<file path="config.mk">
export PLATFORM = ihp-sg13g2
export DESIGN_NAME = rv_channel_scheduler
export DESIGN_NICKNAME = d
export VERILOG_FILES = /design/src/rtl/rv_sched_pkg.sv /design/src/rtl/rr_arbiter.sv /design/src/rtl/rv_channel_scheduler.sv
export SDC_FILE = /design/constraint.sdc
export NUM_CORES = 1
export LEC_CHECK = 0
export ABC_AREA = 1
export BUFFER_PORTS_ARGS = -buffer_cell sg13g2_buf_2
export CORE_MARGIN = 20
export CORE_UTILIZATION = 50
export DETAILED_ROUTE_END_ITERATION = 7
export PLACE_DENSITY_LB_ADDON = 0.05
export SYNTH_ARGS = -nofsm -noshare
export SYNTH_HDL_FRONTEND = slang
export SYNTH_SLANG_ARGS = --single-unit
</file>
<file path="constraint.sdc">
create_clock -name CLK_I -period 1.3 [get_ports CLK_I]
set_input_delay 0.195 -clock CLK_I [delete_from_list [all_inputs] [get_ports CLK_I]]
set_output_delay 0.195 -clock CLK_I [all_outputs]
set_load 0.01 [all_outputs]
</file>
<file path="src/rtl/rv_sched_pkg.sv">
// Shared types and header helpers for the ready-valid channel scheduler.
// Header byte: bit 7 = direction (1 = host->device), bits 6:4 = 0, bits 3:0 = channel id.
package rv_sched_pkg;

  typedef enum logic [1:0] {R_IDLE, R_HDR, R_DATA} read_state_e;
  typedef enum logic       {W_HDR, W_DATA}         write_state_e;

  localparam int HDR_DIR_BIT = 7;
  localparam int CH_ID_WIDTH = 4;

  function automatic logic [7:0] make_header(input logic dir,
                                             input logic [CH_ID_WIDTH-1:0] id);
    logic [7:0] hdr;
    hdr              = {4'b0000, id};
    hdr[HDR_DIR_BIT] = dir;
    return hdr;
  endfunction

endpackage

</file>
<file path="src/rtl/rr_arbiter.sv">
// Combinational round-robin arbiter: one-hot grant to the first requester
// strictly above last_grant, wrapping to the lowest requester otherwise.
module rr_arbiter
  import rv_sched_pkg::*;
#(
  parameter int NUM_CH = 4
) (
  input  logic [NUM_CH-1:0]      req,
  input  logic [CH_ID_WIDTH-1:0] last_grant,
  output logic [NUM_CH-1:0]      grant
);

  logic [NUM_CH-1:0] above_mask;
  logic [NUM_CH-1:0] req_hi;

  always_comb begin
    above_mask = '0;
    for (int j = 0; j < NUM_CH; j++) begin
      above_mask[j] = (CH_ID_WIDTH'(j) > last_grant);
    end
  end

  assign req_hi = req & above_mask;

  // Isolate the lowest set bit; fall back to the unmasked vector on wrap.
  always_comb begin
    if (|req_hi) begin
      grant = req_hi & (~req_hi + NUM_CH'(1));
    end else begin
      grant = req & (~req + NUM_CH'(1));
    end
  end

endmodule

</file>
<file path="src/rtl/rv_channel_scheduler.sv">
// Shares one byte-wide ready-valid register interface between NUM_CH channels:
// a round-robin read serialiser and an independent host-write frame parser.
module rv_channel_scheduler
  import rv_sched_pkg::*;
#(
  parameter int NUM_CH = 4,
  parameter int BYTES  = 4
) (
  input  logic                      CLK_I,
  input  logic                      RST_NI,
  input  logic [NUM_CH-1:0]         CH_REQ_I,
  input  logic [NUM_CH*8*BYTES-1:0] CH_DATA_I,
  output logic [NUM_CH-1:0]         CH_ACK_O,
  output logic [8*BYTES-1:0]        CH_WDATA_O,
  output logic [NUM_CH-1:0]         CH_WVALID_O,
  output logic                      ERR_O,
  output logic                      RV_READ_ENABLE_O,
  output logic                      RV_CHANGE_O,
  output logic [7:0]                RV_DATA_O,
  input  logic                      RV_READ_I,
  output logic                      RV_WRITE_ENABLE_O,
  input  logic                      RV_UPDATE_I,
  input  logic [7:0]                RV_DATA_I
);

  localparam int                WORD_W   = 8 * BYTES;
  localparam int                IDX_W    = $clog2(BYTES + 1);
  localparam logic [IDX_W-1:0]  LAST_IDX = IDX_W'(BYTES - 1);

  read_state_e             rd_state_q, rd_state_d;
  logic [NUM_CH-1:0]       grant_oh_q, grant_oh_d;
  logic [CH_ID_WIDTH-1:0]  grant_id_q, grant_id_d;
  logic [CH_ID_WIDTH-1:0]  last_grant_q, last_grant_d;
  logic [IDX_W-1:0]        rd_idx_q, rd_idx_d, rd_idx_inc;
  logic [7:0]              rv_data_d, rd_next_byte;
  logic                    rv_change_d;
  logic [NUM_CH-1:0]       ack_d;
  logic [NUM_CH-1:0]       arb_grant;
  logic [CH_ID_WIDTH-1:0]  arb_id;
  logic [WORD_W-1:0]       snap_sel, snap_q;
  logic                    snap_load;

  write_state_e            wr_state_q, wr_state_d;
  logic [CH_ID_WIDTH-1:0]  wr_id_q, wr_id_d;
  logic [IDX_W-1:0]        wr_idx_q, wr_idx_d;
  logic [WORD_W-1:0]       wbuf_q, wbuf_merged, wdata_d;
  logic                    wbuf_we;
  logic [NUM_CH-1:0]       wvalid_d, wr_id_oh;
  logic                    err_d;
  logic                    hdr_id_ok;

  rr_arbiter #(.NUM_CH(NUM_CH)) u_arb (
    .req        (CH_REQ_I),
    .last_grant (last_grant_q),
    .grant      (arb_grant)
  );

  always_comb begin
    arb_id   = '0;
    snap_sel = '0;
    for (int j = 0; j < NUM_CH; j++) begin
      if (arb_grant[j]) begin
        arb_id   = CH_ID_WIDTH'(j);
        snap_sel = CH_DATA_I[j*WORD_W +: WORD_W];
      end
    end
  end

  assign rd_idx_inc = rd_idx_q + IDX_W'(1);

  always_comb begin
    rd_next_byte = '0;
    for (int b = 0; b < BYTES; b++) begin
      if (rd_idx_inc == IDX_W'(b)) rd_next_byte = snap_q[b*8 +: 8];
    end
  end

  always_comb begin
    rd_state_d   = rd_state_q;
    grant_oh_d   = grant_oh_q;
    grant_id_d   = grant_id_q;
    last_grant_d = last_grant_q;
    rd_idx_d     = rd_idx_q;
    rv_data_d    = RV_DATA_O;
    rv_change_d  = 1'b0;
    ack_d        = '0;
    snap_load    = 1'b0;
    case (rd_state_q)
      R_IDLE: begin
        if (|CH_REQ_I) begin
          rd_state_d  = R_HDR;
          grant_oh_d  = arb_grant;
          grant_id_d  = arb_id;
          snap_load   = 1'b1;
          rv_data_d   = make_header(1'b0, arb_id);
          rv_change_d = 1'b1;
        end
      end
      R_HDR: begin
        if (RV_READ_I) begin
          rd_state_d  = R_DATA;
          rd_idx_d    = '0;
          rv_data_d   = snap_q[7:0];
          rv_change_d = 1'b1;
        end
      end
      R_DATA: begin
        if (RV_READ_I) begin
          if (rd_idx_q == LAST_IDX) begin
            rd_state_d   = R_IDLE;
            ack_d        = grant_oh_q;
            last_grant_d = grant_id_q;
          end else begin
            rd_idx_d    = rd_idx_inc;
            rv_data_d   = rd_next_byte;
            rv_change_d = 1'b1;
          end
        end
      end
      default: rd_state_d = R_IDLE;
    endcase
  end

  always_ff @(posedge CLK_I or negedge RST_NI) begin
    if (!RST_NI) begin
      rd_state_q   <= R_IDLE;
      grant_oh_q   <= '0;
      grant_id_q   <= '0;
      last_grant_q <= CH_ID_WIDTH'(NUM_CH - 1);
      rd_idx_q     <= '0;
      RV_DATA_O    <= '0;
      RV_CHANGE_O  <= 1'b0;
      CH_ACK_O     <= '0;
    end else begin
      rd_state_q   <= rd_state_d;
      grant_oh_q   <= grant_oh_d;
      grant_id_q   <= grant_id_d;
      last_grant_q <= last_grant_d;
      rd_idx_q     <= rd_idx_d;
      RV_DATA_O    <= rv_data_d;
      RV_CHANGE_O  <= rv_change_d;
      CH_ACK_O     <= ack_d;
    end
  end

  // The snapshot decouples the frame from later changes on CH_DATA_I.
  always_ff @(posedge CLK_I) begin
    if (snap_load) snap_q <= snap_sel;
  end

  assign RV_READ_ENABLE_O = (rd_state_q != R_IDLE);

  assign hdr_id_ok = ({1'b0, RV_DATA_I[CH_ID_WIDTH-1:0]} < (CH_ID_WIDTH + 1)'(NUM_CH));

  always_comb begin
    wbuf_merged = wbuf_q;
    for (int b = 0; b < BYTES; b++) begin
      if (wr_idx_q == IDX_W'(b)) wbuf_merged[b*8 +: 8] = RV_DATA_I;
    end
  end

  always_comb begin
    wr_id_oh = '0;
    for (int j = 0; j < NUM_CH; j++) begin
      wr_id_oh[j] = (wr_id_q == CH_ID_WIDTH'(j));
    end
  end

  always_comb begin
    wr_state_d = wr_state_q;
    wr_id_d    = wr_id_q;
    wr_idx_d   = wr_idx_q;
    wdata_d    = CH_WDATA_O;
    wvalid_d   = '0;
    err_d      = 1'b0;
    wbuf_we    = 1'b0;
    case (wr_state_q)
      W_HDR: begin
        if (RV_UPDATE_I) begin
          if (RV_DATA_I[HDR_DIR_BIT] && hdr_id_ok) begin
            wr_state_d = W_DATA;
            wr_id_d    = RV_DATA_I[CH_ID_WIDTH-1:0];
            wr_idx_d   = '0;
          end else begin
            err_d = 1'b1;
          end
        end
      end
      W_DATA: begin
        if (RV_UPDATE_I) begin
          wbuf_we = 1'b1;
          if (wr_idx_q == LAST_IDX) begin
            wr_state_d = W_HDR;
            wdata_d    = wbuf_merged;
            wvalid_d   = wr_id_oh;
          end else begin
            wr_idx_d = wr_idx_q + IDX_W'(1);
          end
        end
      end
      default: wr_state_d = W_HDR;
    endcase
  end

  always_ff @(posedge CLK_I or negedge RST_NI) begin
    if (!RST_NI) begin
      wr_state_q        <= W_HDR;
      wr_id_q           <= '0;
      wr_idx_q          <= '0;
      CH_WDATA_O        <= '0;
      CH_WVALID_O       <= '0;
      ERR_O             <= 1'b0;
      RV_WRITE_ENABLE_O <= 1'b0;
    end else begin
      wr_state_q        <= wr_state_d;
      wr_id_q           <= wr_id_d;
      wr_idx_q          <= wr_idx_d;
      CH_WDATA_O        <= wdata_d;
      CH_WVALID_O       <= wvalid_d;
      ERR_O             <= err_d;
      RV_WRITE_ENABLE_O <= 1'b1;
    end
  end

  always_ff @(posedge CLK_I) begin
    if (wbuf_we) wbuf_q <= wbuf_merged;
  end

endmodule

</file>
**Word level (Yosys, flattened, before mapping)**

Index checks and enable logic that the tools add are counted.

- Flip-flop bits (word level): 140
- Word-level logic and storage cells: 127
- Input bits: 144
- Output and inout port bits: 52

- Reductions and logical operators: 18
- Add/sub/neg operators: 4
- Bitwise gates (word level): 6
- Equality and inequality tests: 21
- Magnitude comparators: 4
- Muxes and demuxes: 57

Operators by type and width:

| cell | count |
|---|---|
| two-way mux 32 bit | 4 |
| two-way mux 8 bit | 12 |
| two-way mux 4 bit | 8 |
| case mux 8 bit (3 select lines) | 1 |
| two-way mux 3 bit | 7 |
| inequality test 2 bit, second input constant | 9 |
| equality test 3 x 2 -> 1 bit, second input constant | 5 |
| two-way mux 1 bit | 15 |
| AND 4 bit | 3 |
| case mux 3 bit (2 select lines) | 2 |
| AND reduction 4 bit | 3 |
| two-way mux 2 bit | 5 |
| AND reduction 3 bit | 3 |
| adder 4 x 1 -> 4 bit, second input constant | 2 |
| equality test 4 x 2 -> 1 bit, second input constant | 2 |
| greater-than comparator 2 x 4 -> 1 bit, first input constant | 2 |
| inverter 4 bit | 2 |
| OR reduction 4 bit | 2 |
| adder 3 x 1 -> 3 bit, second input constant | 2 |
| equality test 3 x 1 -> 1 bit, second input constant | 2 |
| logical NOT 3 bit | 2 |
| case mux 2 bit (3 select lines) | 1 |
| AND reduction 5 bit | 1 |
| equality test 4 x 1 -> 1 bit, second input constant | 1 |
| 13 further kinds | 14 |

**Longest topological paths before layout**

Gate-level depths: netlist of run 1.

- Depth in word-level cells: 11
- Mapped depth: 11
- Gate-level depth less buffers: 9

**Hierarchy**

From an unflattened synthesis of run 1, not the netlist that was laid out.

- Cells, all modules: 746
- Area, all modules: 11,808.1 µm²

Modules (own cells, without submodules):

| module | sequential area each (µm²) | times used | cells an instance | area each (µm²) |
|---|---|---|---|---|
| rv_channel_scheduler | 6,270.6 | 1 | 725 | 11,621.2 |
| rr_arbiter | 0.0 | 1 | 21 | 186.9 |

**Worst setup path before layout of run 1**

Ideal clock, no wire load.

- Path kind: register to register
- Start point: reg last_grant_q[1]
- End point: reg snap_q[10]
- Cell stages (with the launch flop): 11
- Buffers on the path: 2
- Arrival time: 0.902 ns
- Data required time: 1.182 ns
- Path slack: 0.281 ns
- Clock period less this slack: 1.019 ns
- Library setup time: 0.118 ns
- Path through: dfrbpq_1 > nand2b_2 > nand2_2 > buf_8 > nand3_1 > nand2_2 > buf_8 > nand2_2 > nand2_1 > nor2_1 > nor2b_1

- Word-level cells in the longest chain between the ends: 9
- Elaborated cells on any way between the ends: 13
- Those cells by class: add/sub: 1; order compare: 3; mux: 5; bitwise: 3; reduce/logical: 1

Ends and longest elaborated chain:

| item | line | RTL |
|---|---|---|
| from (decl) | rv_channel_scheduler.sv:33 | `logic [CH_ID_WIDTH-1:0] last_grant_q, last_grant_d;` |
| from (signal assigned) | rv_channel_scheduler.sv:129 | `last_grant_q <= CH_ID_WIDTH'(NUM_CH - 1);` |
| from (signal assigned) | rv_channel_scheduler.sv:138 | `last_grant_q <= last_grant_d;` |
| greater-than comparator 1 x 4 -> 1 bit | rr_arbiter.sv:19 | `above_mask[j] = (CH_ID_WIDTH'(j) > last_grant);` |
| AND 4 bit * | rr_arbiter.sv:23 | `assign req_hi = req & above_mask;` |
| inverter 4 bit | rr_arbiter.sv:28 | `grant = req_hi & (~req_hi + NUM_CH'(1));` |
| adder 4 x 1 -> 4 bit | rr_arbiter.sv:28 |  |
| AND 4 bit | rr_arbiter.sv:28 |  |
| two-way mux 4 bit * | rr_arbiter.sv:27 | `if (\|req_hi) begin` |
| two-way mux 32 bit (2 in series) | rv_channel_scheduler.sv:62 | `if (arb_grant[j]) begin` |
| two-way mux 32 bit * | rv_channel_scheduler.sv:62 |  |
| to (signal assigned) | rv_channel_scheduler.sv:148 | `if (snap_load) snap_q <= snap_sel;` |
| to (decl) | rv_channel_scheduler.sv:40 | `logic [WORD_W-1:0] snap_sel, snap_q;` |

Every way passes the cells marked *; elsewhere a longest branch is shown, timed or not.
A chain may end at the register's enable or synchronous reset.

**Final worst setup path of run 1**

- Start point: reg last_grant_q[0]
- End point: reg snap_q[2]

The elaborated chain is that of the path after synthesis.

==> results of run 1 <==
sequential cells by signal, indices dropped and copies added, names as in the netlist, 4 cells and up:
signal,flops
CH_ACK_O,4
RV_DATA_O,8
wr_id_q,4
snap_q,32
wbuf_q,24
CH_WDATA_O,32
grant_oh_q,4
CH_WVALID_O,4
where the power goes:
group	switching, mW	internal [mW]
clock	1.42	3.64
sequential	0.545	7.73
combinational	3.20	2.56
total	5.17	13.9
worst min-delay path by stage:
| stage | endpoint | start | slack [ps] | depth (start not counted) |
|---|---|---|---|---|
| global placement | CH_WVALID_O[1] | wr_id_q[1] | 260 | 1 |
| finish | ERR_O | RV_UPDATE_I | 40 | 3 |
| CTS | ERR_O | RV_UPDATE_I | 10 | 3 |
| floorplan | CH_WVALID_O[0] | wr_id_q[1] | 250 | 1 |
| global route | ERR_O | RV_UPDATE_I | 9 | 3 |
| detailed placement | CH_WVALID_O[1] | wr_id_q[1] | 270 | 1 |
layer usage:
layer | GRT usage | wire, µm | vias to the layer above | part of all wire
Metal4 | 0 | 764 | 0 | 0.027
Metal3 | 0.1519 | 12480 | 123 | 0.44
Metal1 | - | - | 3559 | -
Metal5 | 0 | 0 | - | 0
Metal2 | 0.2423 | 15320 | 2788 | 0.54
repair_timing:
action / 4_1_cts / 5_1_grt
setup buffers: 0 / 2
resized for setup: 0 / 4
hold endpoints to repair: 0 / 0
endpoints found under the setup margin: 0 / 20
synth_stat cells (7+ instances only):
library cell	instances
nand2_1	166
dfrbpq_1	128
o21ai_1	116
inv_1	71
nor2_1	67
nand3_1	47
nor2b_1	41
a21oi_1	37
nand2b_1	35
nand2_2	34
buf_1	23
nor3_1	20
buf_2	17
nand4_1	17
buf_8	12
a22oi_1	7
tightest hold or removal path: cells and delay by family:
kind	cells	cell delay, ps
and+or+nand+nor	1	50
buffers and inverters	2	110
through the flow:
stage | cells | util | worst slack, ps
floorplan | 923 | - | 280.6
global placement | 1168 | 0.6165 | 18.04
detailed placement | 1168 | 0.6165 | 20.21
CTS | 1217 | 0.6775 | 39.88
global route | 1219 | 0.6795 | 16.12
finish | 1219 | 0.6795 | 127.2
cells by family (layout without fill, tap and decap cells):
group	Yosys count	in the layout	share of synthesized area
buffers and inverters	131	427	0.08810
other	1	57	0.0005730
xor gates and xnor gates	1	1	0.001146
DFF	128	128	0.4951
and+or+nand+nor	440	440	0.2921
muxes	2	2	0.002865
AOI/OAI and AO/OA	164	164	0.1202
area by class of cell:
class / count / area [µm²] / area share
Sequential cell: 128 / 6272 / 0.3749
Multi-Input combinational cell: 607 / 5276 / 0.3154
Timing Repair Buffer: 304 / 2856 / 0.1707
Clock buffer: 49 / 1504 / 0.08990
Tie cell: 57 / 413.7 / 0.02473
Inverter: 74 / 408.2 / 0.02440
==> impl_metrics.py, run 1 <==
metrics = {
    "routing": {
        "final_antenna_net_count": 0,
        "wl_per_cell_um": 23.43,
        "drc": 0,
        "drt_iter0_drc": 366,
        "viasPerCell": 5.308,
        "firstDrtPassIters": 4,
        "vias": 6470,
        "finalWirelength_um": 28560,
    },
    "logic_synthesis": {
        "synth.top_cell.area_share": 0.4951,
        "syn_area_per_cell_um2": 14.61,
        "yosysSeqAreaShare": 0.4951,
        "synth_top_cell_by_area": "dfrbpq_1",
        "yosysUniqueCellTypes": 29,
        "synth.area.top_cells": "dfrbpq_1 50%, nand2_1 9.5%, o21ai_1 8.3%",
        "synthCells": 867,
        "synth_top_flop_cell": "dfrbpq_1",
        "synth_area_mm2": 0.01267,
        "ys_seq_elements": 128,
        "yosys_warnings": 1,
    },
    "placement": {
        "placed_area_mm2": 0.01518,
        "hpwl_um": 23060,
        "numPortBuffers": 195,
        "routabilityCongestion": 0.5964,
    },
    "critical_path": {
        "arrival_ps": 1410,
        "slowest_stage": "dfrbpq_1",
        "path_class": "flip-flop to flip-flop",
        "cp_num_cells": 10,
        "cp-startpoint": "last_grant_q[0]",
        "path_max_fanout": 8,
        "critPathRequiredTime_ps": 1540,
        "startpoint_type": "flip-flop",
        "r2r-end": "snap_q[2]",
        "path_buf_inv": 3,
        "max_stage_delay_ps": 220,
        "crit_path_end": "snap_q[2]",
        "r2r_cells": 10,
        "cp_top_family": "simple AND/OR/NAND/NOR gates",
        "r2r-start": "last_grant_q[0]",
        "end_kind": "flip-flop",
        "path_cells": "nand2_1, nor2b_1, nor2b_2, buf_2, buf_2, buf_1, nand4_1, nand3_1, nor2_1, nor2b_1",
        "rrSetupSlack_ps": 130,
    },
    "final_layout": {
        "area_growth_pct": 32.09,
        "fillers": 1268,
        "diodes": 0,
        "final_common_cell": "buf_2",
        "drive_above_1_share": 0.2756,
        "design_area_mm2": 0.01673,
        "nNetsFinal": 1365,
        "layout_common_cells": "217 x buf_2, 166 x nand2_1, 127 x dfrbpq_1",
    },
    "clock_network": {
        "numCtsBuffers": 49,
        "tritoncts": "built",
        "cts-root-to-sink-buffers": 3,
        "clkLatencyLatePin_ps": 360,
        "cts_root_buf": "buf_8",
        "cts.sinks": 128,
        "htreeDepth": 5,
        "cts.reportedPaths.clkPinSlew_ps": 20,
        "hold_buffers": 0,
    },
    "global_routing": {
        "track_usage": 0.09606,
        "antenna_found_initial": 0,
        "grt_pass1_wl_um": 43650,
        "grt_overflow": 0,
        "grt_start_max_net_pins": 17,
        "first_global_vias": 6742,
    },
    "outcome": {
        "status": "finished with violations",
        "violations": "fanout limit",
    },
    "timing": {
        "slew_headroom": 0.8843,
        "setup_viol_count_final": 0,
        "fin_setup_tns_ps": 0,
        "max_freq_mhz": 852.7,
        "finClkSkew_ps": 8.589,
        "maxSlewViolCount": 0,
        "worst_pin_slew_ps": 290.0,
        "post-route-period-util": 0.9022,
        "drv_fanout": 1,
        "finalHoldViolCount": 0,
        "period_minus_slack_ps": 1173,
        "rsz0062_at_grt": "no",
        "hold_ws_ps": 40.08,
    },
    "die": {
        "rows": 41,
        "start_util": 0.5144,
        "boundaryPins": 196,
        "die_area_mm2": 0.03966,
        "tap_cells": 0,
        "die_w_um": 199.2,
        "core_area_mm2": 0.02462,
        "die_height_um": 199.2,
    },
    "job": {
        "maxCapViolCount": 0,
    },
    "pwr": {
        "p_leak_nw": 611.8,
        "max-vdd-ir-drop_mv": 12.72,
        "power.density_mw_per_mm2": 1141,
        "power_mw": 19.09,
    },
    "min_path": {
        "holdCritPathClass": "input pin to flip-flop",
    },
}
Note: power is estimated with default switching activity, not from simulation.
==> inputs of run 2 (changes only) <==
--- a/config.mk
+++ b/config.mk
@@ -10,7 +10,7 @@
 export CORE_MARGIN = 20
 export CORE_UTILIZATION = 50
 export DETAILED_ROUTE_END_ITERATION = 7
-export PLACE_DENSITY_LB_ADDON = 0.05
+export PLACE_DENSITY_LB_ADDON = 0.15
 export SYNTH_ARGS = -nofsm -noshare
 export SYNTH_HDL_FRONTEND = slang
 export SYNTH_SLANG_ARGS = --single-unit
==> run 2 against run 1 <==
The flow still finishes with violations (fanout limit). Routed wire length rose by 0.70%. Sequential power barely moved. Total power fell by 0.92%. Global-route usage barely moved. Count of clock-buffer cells in the layout did not move. Utilization fell by 0.68 points. Worst hold slack got worse by 6.3 ps. Die area did not move. Non-clock buffer count fell by 8. Final cell count fell by 0.66%. Worst setup slack got worse by 40 ps.
==> impl_metrics.py, run 2 (synthesized netlist as in run 1, its figures left out) <==
metrics = {
    "outcome": {
        "status": "finished with violations",
        "violations": "fanout limit",
    },
    "clock_network": {
        "numCtsBuffers": 49,
        "cts_root_buf": "buf_8",
        "cts-root-to-sink-buffers": 3,
        "hold_buffers": 0,
        "htreeDepth": 5,
        "cts.reportedPaths.clkPinSlew_ps": 20,
        "tritoncts": "built",
        "clkLatencyLatePin_ps": 360,
        "cts.sinks": 128,
    },
    "final_layout": {
        "area_growth_pct": 30.77,
        "nNetsFinal": 1357,
        "fillers": 1271,
        "final_common_cell": "buf_2",
        "design_area_mm2": 0.01656,
        "largestRegisters": "CH_WDATA_O x32, snap_q x32, wbuf_q x24",
        "drive_above_1_share": 0.2709,
        "layout_common_cells": "216 x buf_2, 166 x nand2_1, 126 x dfrbpq_1",
        "diodes": 0,
    },
    "critical_path": {
        "startpoint_type": "flip-flop",
        "path_cells": "nand3_1, nand3_1, buf_2, buf_2, nor3_1, nor2_1, nand2_1, nor2_1, nor2b_1",
        "rrSetupSlack_ps": 90,
        "slowest_stage": "dfrbpq_2",
        "path_max_fanout": 8,
        "path_class": "flip-flop to flip-flop",
        "arrival_ps": 1460,
        "end_kind": "flip-flop",
        "max_stage_delay_ps": 220,
        "critPathRequiredTime_ps": 1540,
    },
    "timing": {
        "finClkSkew_ps": 6.370,
        "maxSlewViolCount": 0,
        "max_freq_mhz": 824.5,
        "post-route-period-util": 0.9330,
        "slew_headroom": 0.8796,
        "drv_fanout": 1,
        "setup_viol_count_final": 0,
        "worst_slack_ps": 87.08,
        "period_minus_slack_ps": 1213,
        "finalHoldViolCount": 0,
        "worst_pin_slew_ps": 302.0,
    },
    "pwr": {
        "p_leak_nw": 617.6,
        "power.density_mw_per_mm2": 1142,
        "power_mw": 18.91,
        "max-vdd-ir-drop_mv": 31.70,
    },
    "routing": {
        "final_antenna_net_count": 0,
        "firstDrtPassIters": 4,
        "wl_per_cell_um": 23.75,
        "vias": 6464,
        "viasPerCell": 5.338,
        "drc": 0,
        "drt_iter0_drc": 237,
        "finalWirelength_um": 28760,
    },
    "global_routing": {
        "first_global_vias": 6743,
        "grt_start_max_net_pins": 17,
        "grt_overflow": 0,
        "antenna_found_initial": 0,
        "grt_pass1_wl_um": 43370,
        "track_usage": 0.09557,
    },
    "placement": {
        "routabilityCongestion": 0.6499,
        "dp_worst_setup_slack_ps": -7.868,
        "placed_area_mm2": 0.01499,
        "hpwl_um": 23170,
        "numPortBuffers": 195,
    },
    "die": {
        "rows": 41,
        "boundaryPins": 196,
        "die_area_mm2": 0.03966,
        "tap_cells": 0,
        "core_area_mm2": 0.02462,
        "die_height_um": 199.2,
        "start_util": 0.5144,
        "die_w_um": 199.2,
    },
    "min_path": {
        "holdCritPathClass": "input pin to flip-flop",
    },
    "job": {
        "maxCapViolCount": 0,
    },
}
## run 2: final timing paths
kind / from / cells past startpoint / end
worst max register to register: last_grant_q[1] / 9 / snap_q[27]
min in group asynchronous: RST_NI / 1 / wr_id_q[1]
worst min register to register: wr_id_q[1] / 1 / CH_WVALID_O[0]
worst max-delay path: last_grant_q[1] / 9 / snap_q[27]
worst min-delay path: RV_UPDATE_I / 3 / ERR_O
max in group asynchronous: RST_NI / 3 / RV_DATA_O[4]
## run 2: layout make-up
cell class                      count  area [µm²]  share of cell area
Clock buffer                       49        1504             0.09081
Sequential cell                   128        6274              0.3788
Inverter                           74       408.2             0.02465
Tie cell                           57       413.7             0.02498
Multi-Input combinational cell    607        5273              0.3183
Timing Repair Buffer              296        2691              0.1624
## run 2: repair_timing
action                     in CTS  in global routing
resized for setup               0                 10
setup buffers                   0                  3
setup endpoints to repair       0                 33
## run 2: per-stage QoR
step	cells	util	setup TNS (ps)	hold slack, ps
after floorplan	923	-	0	250.1
after global placement	1159	0.6089	0	263.3
after detailed placement	1159	0.6089	-7.868	265.7
after CTS	1208	0.6700	0	17.69
after global routing	1211	0.6727	-3.146	26.45
final	1211	0.6727	0	33.76
## run 2: worst max-delay path: cells and delay by family, from the launching register on
family,cells,cell delay (ps)
DFF,1,220
buffers and inverters,2,300
and+or+nand+nor,7,580
## run 2: power by group
| part | switching (mW) | internal [mW] |
|---|---|---|
| registers | 0.549 | 7.73 |
| clock network | 1.40 | 3.64 |
| logic | 3.19 | 2.41 |
## run 2: per-layer routing
layer,vias to the layer above,track usage,routed length [µm]
Metal1,3547,-,-
Metal2,2809,0.2226,14410
Metal3,106,0.1653,13620
Metal4,2,0.0002257,711
Metal5,-,0,16
==> inputs of run 3 (changes only) <==
--- a/config.mk
+++ b/config.mk
@@ -11,6 +11,7 @@
 export CORE_UTILIZATION = 50
 export DETAILED_ROUTE_END_ITERATION = 7
 export PLACE_DENSITY_LB_ADDON = 0.15
+export REMOVE_ABC_BUFFERS = 1
 export SYNTH_ARGS = -nofsm -noshare
 export SYNTH_HDL_FRONTEND = slang
 export SYNTH_SLANG_ARGS = --single-unit
==> constraint.sdc (replaced) <==
create_clock -name CLK_I -period 1.55 [get_ports CLK_I]
set_input_delay 0.2325 -clock CLK_I [delete_from_list [all_inputs] [get_ports CLK_I]]
set_output_delay 0.2325 -clock CLK_I [all_outputs]
set_load 0.01 [all_outputs]
==> run 3 against run 2 <==
The run still ends with fanout limit unresolved. Via count fell by 1.6%. Sequential power is 16% lower. Routed wire length decreased by 4.4%. Global-route usage is 0.29 points lower. Critical path type unchanged. Largest power group unchanged. Highest routed layer is now Metal4.
==> impl_metrics.py, run 3 (synthesized netlist as in run 1, its figures left out) <==
metrics = {
    "final_layout": {
        "drive_above_1_share": 0.2550,
        "area_growth_pct": 29.16,
        "diodes": 0,
        "final_common_cell": "buf_2",
        "largestRegisters": "CH_WDATA_O x32, snap_q x32, wbuf_q x24",
        "nNetsFinal": 1346,
        "layout_common_cells": "203 x buf_2, 166 x nand2_1, 128 x dfrbpq_1",
        "instances_no_fill": 1200,
    },
    "clock_network": {
        "cts_resized": 0,
        "cts.sinks": 128,
        "hold_buffers": 0,
        "postCtsSetupBuffers": 0,
        "clkLatencyLatePin_ps": 360,
        "cts-root-to-sink-buffers": 3,
        "htreeDepth": 5,
        "cts.reportedPaths.clkPinSlew_ps": 20,
        "cts_root_buf": "buf_8",
        "tritoncts": "built",
        "numCtsBuffers": 49,
    },
    "timing": {
        "slew_headroom": 0.8585,
        "maxSlewViolCount": 0,
        "rsz0062_at_grt": "no",
        "period_minus_slack_ps": 1349,
        "setup_viol_count_final": 0,
        "max_freq_mhz": 741.5,
        "finalHoldViolCount": 0,
        "worst_pin_slew_ps": 354.9,
        "finClkSkew_ps": 7.579,
        "drv_fanout": 1,
        "fin_setup_tns_ps": 0,
        "post-route-period-util": 0.8701,
    },
    "die": {
        "die_w_um": 199.2,
        "die_height_um": 199.2,
        "tap_cells": 0,
        "die_area_mm2": 0.03966,
        "core_area_mm2": 0.02462,
        "boundaryPins": 196,
        "rows": 41,
        "start_util": 0.5144,
    },
    "pwr": {
        "p_leak_nw": 631.3,
        "power.density_mw_per_mm2": 958.9,
        "power_mw": 15.69,
        "swShare": 0.2727,
        "combPwrFrac": 0.288,
        "clkPwrFrac": 0.271,
        "intPower_mw": 11.41,
        "p_switching_mw": 4.278,
        "max-vdd-ir-drop_mv": 28.44,
        "seq_power_share": 0.442,
    },
    "global_routing": {
        "grt_overflow": 0,
        "track_usage": 0.09270,
        "first_global_vias": 6480,
        "grt_pass1_wl_um": 42220,
        "antenna_found_initial": 0,
        "grt_start_max_net_pins": 17,
    },
    "critical_path": {
        "path_class": "flip-flop to flip-flop",
        "cp_top_family": "simple AND/OR/NAND/NOR gates",
        "path_buf_inv": 2,
        "slowest_stage": "dfrbpq_1",
        "end_kind": "flip-flop",
        "startpoint_type": "flip-flop",
        "rrSetupSlack_ps": 200,
        "critPathRequiredTime_ps": 1780,
        "max_stage_delay_ps": 210,
        "arrival_ps": 1580,
        "path_max_fanout": 8,
        "path_cells": "nand2_2, nor2b_2, nand3_1, nand2_2, buf_4, buf_1, nand2_1, nand2_1, nor2_1, nor2b_1",
    },
    "placement": {
        "routabilityCongestion": 0.6293,
        "hpwl_um": 22010,
        "numPortBuffers": 195,
        "place_inst": 1151,
    },
    "outcome": {
        "violations": "fanout limit",
        "status": "finished with violations",
    },
    "routing": {
        "final_antenna_net_count": 0,
        "drt_iter0_drc": 253,
        "finalWirelength_um": 27490,
        "drc": 0,
        "viasPerCell": 5.302,
        "vias": 6362,
        "wl_per_cell_um": 22.91,
        "firstDrtPassIters": 4,
    },
    "job": {
        "maxCapViolCount": 0,
    },
    "min_path": {
        "holdCritPathClass": "input pin to flip-flop",
    },
}
## run 3: path summary, 6_finish.rpt
path                       cells after the start       startpoint              to
max                                           10  last_grant_q[1]      snap_q[29]
min                                            3      RV_UPDATE_I           ERR_O
max reg2reg                                   10  last_grant_q[1]      snap_q[29]
min reg2reg                                    1    grant_oh_q[0]     CH_ACK_O[0]
max in group asynchronous                      3           RST_NI     wr_idx_q[1]
min in group asynchronous                      2           RST_NI  CH_WDATA_O[20]
## run 3: through the flow
step                      area, µm²  hold slack [ps]  worst slack (ps)  utilization
after detailed placement      14860            269.3             101.9       0.6033
after CTS                     16360            50.82             179.2       0.6644
after global routing          16360            52.79             39.35       0.6644
final                         16360            73.24             201.4       0.6644
after floorplan               12370            250.1            -378.1            -
after global placement        14860            267.6             180.4       0.6033
## run 3: area by class of cell
class,instances,area [µm²]
Fill cell,1261,8263
Sequential cell,128,6271
Timing Repair Buffer,285,2491
Multi-Input combinational cell,607,5273
Inverter,74,408.2
Tie cell,57,413.7
Clock buffer,49,1504
## run 3: layer usage
metal | track usage | vias up | wire length (µm)
Metal1 | - | 3512 | -
Metal2 | 0.2263 | 2748 | 14530
Metal3 | 0.1521 | 102 | 12430
Metal4 | 0.0004515 | 0 | 532
Metal5 | 0 | - | 0
## run 3: power by group through the flow
| stage | clock network, mW | logic [mW] | registers [mW] |
|---|---|---|---|
| 3_5_place_dp | 0 | 4.52 | 6.96 |
| 6_report | 4.25 | 4.52 | 6.93 |
| 2_1_floorplan | 0 | 2.73 | 6.94 |
| 3_3_place_gp | 0 | 4.43 | 6.95 |
| 5_1_grt | 4.44 | 5.10 | 7.03 |
| 4_1_cts | 4.28 | 4.55 | 6.94 |
## run 3: worst reg2reg max path: cells and delay by family, from the launching register on
kind,cells,stage delay (ps)
flops,1,210
buf+inv,2,280
simple gates,8,710
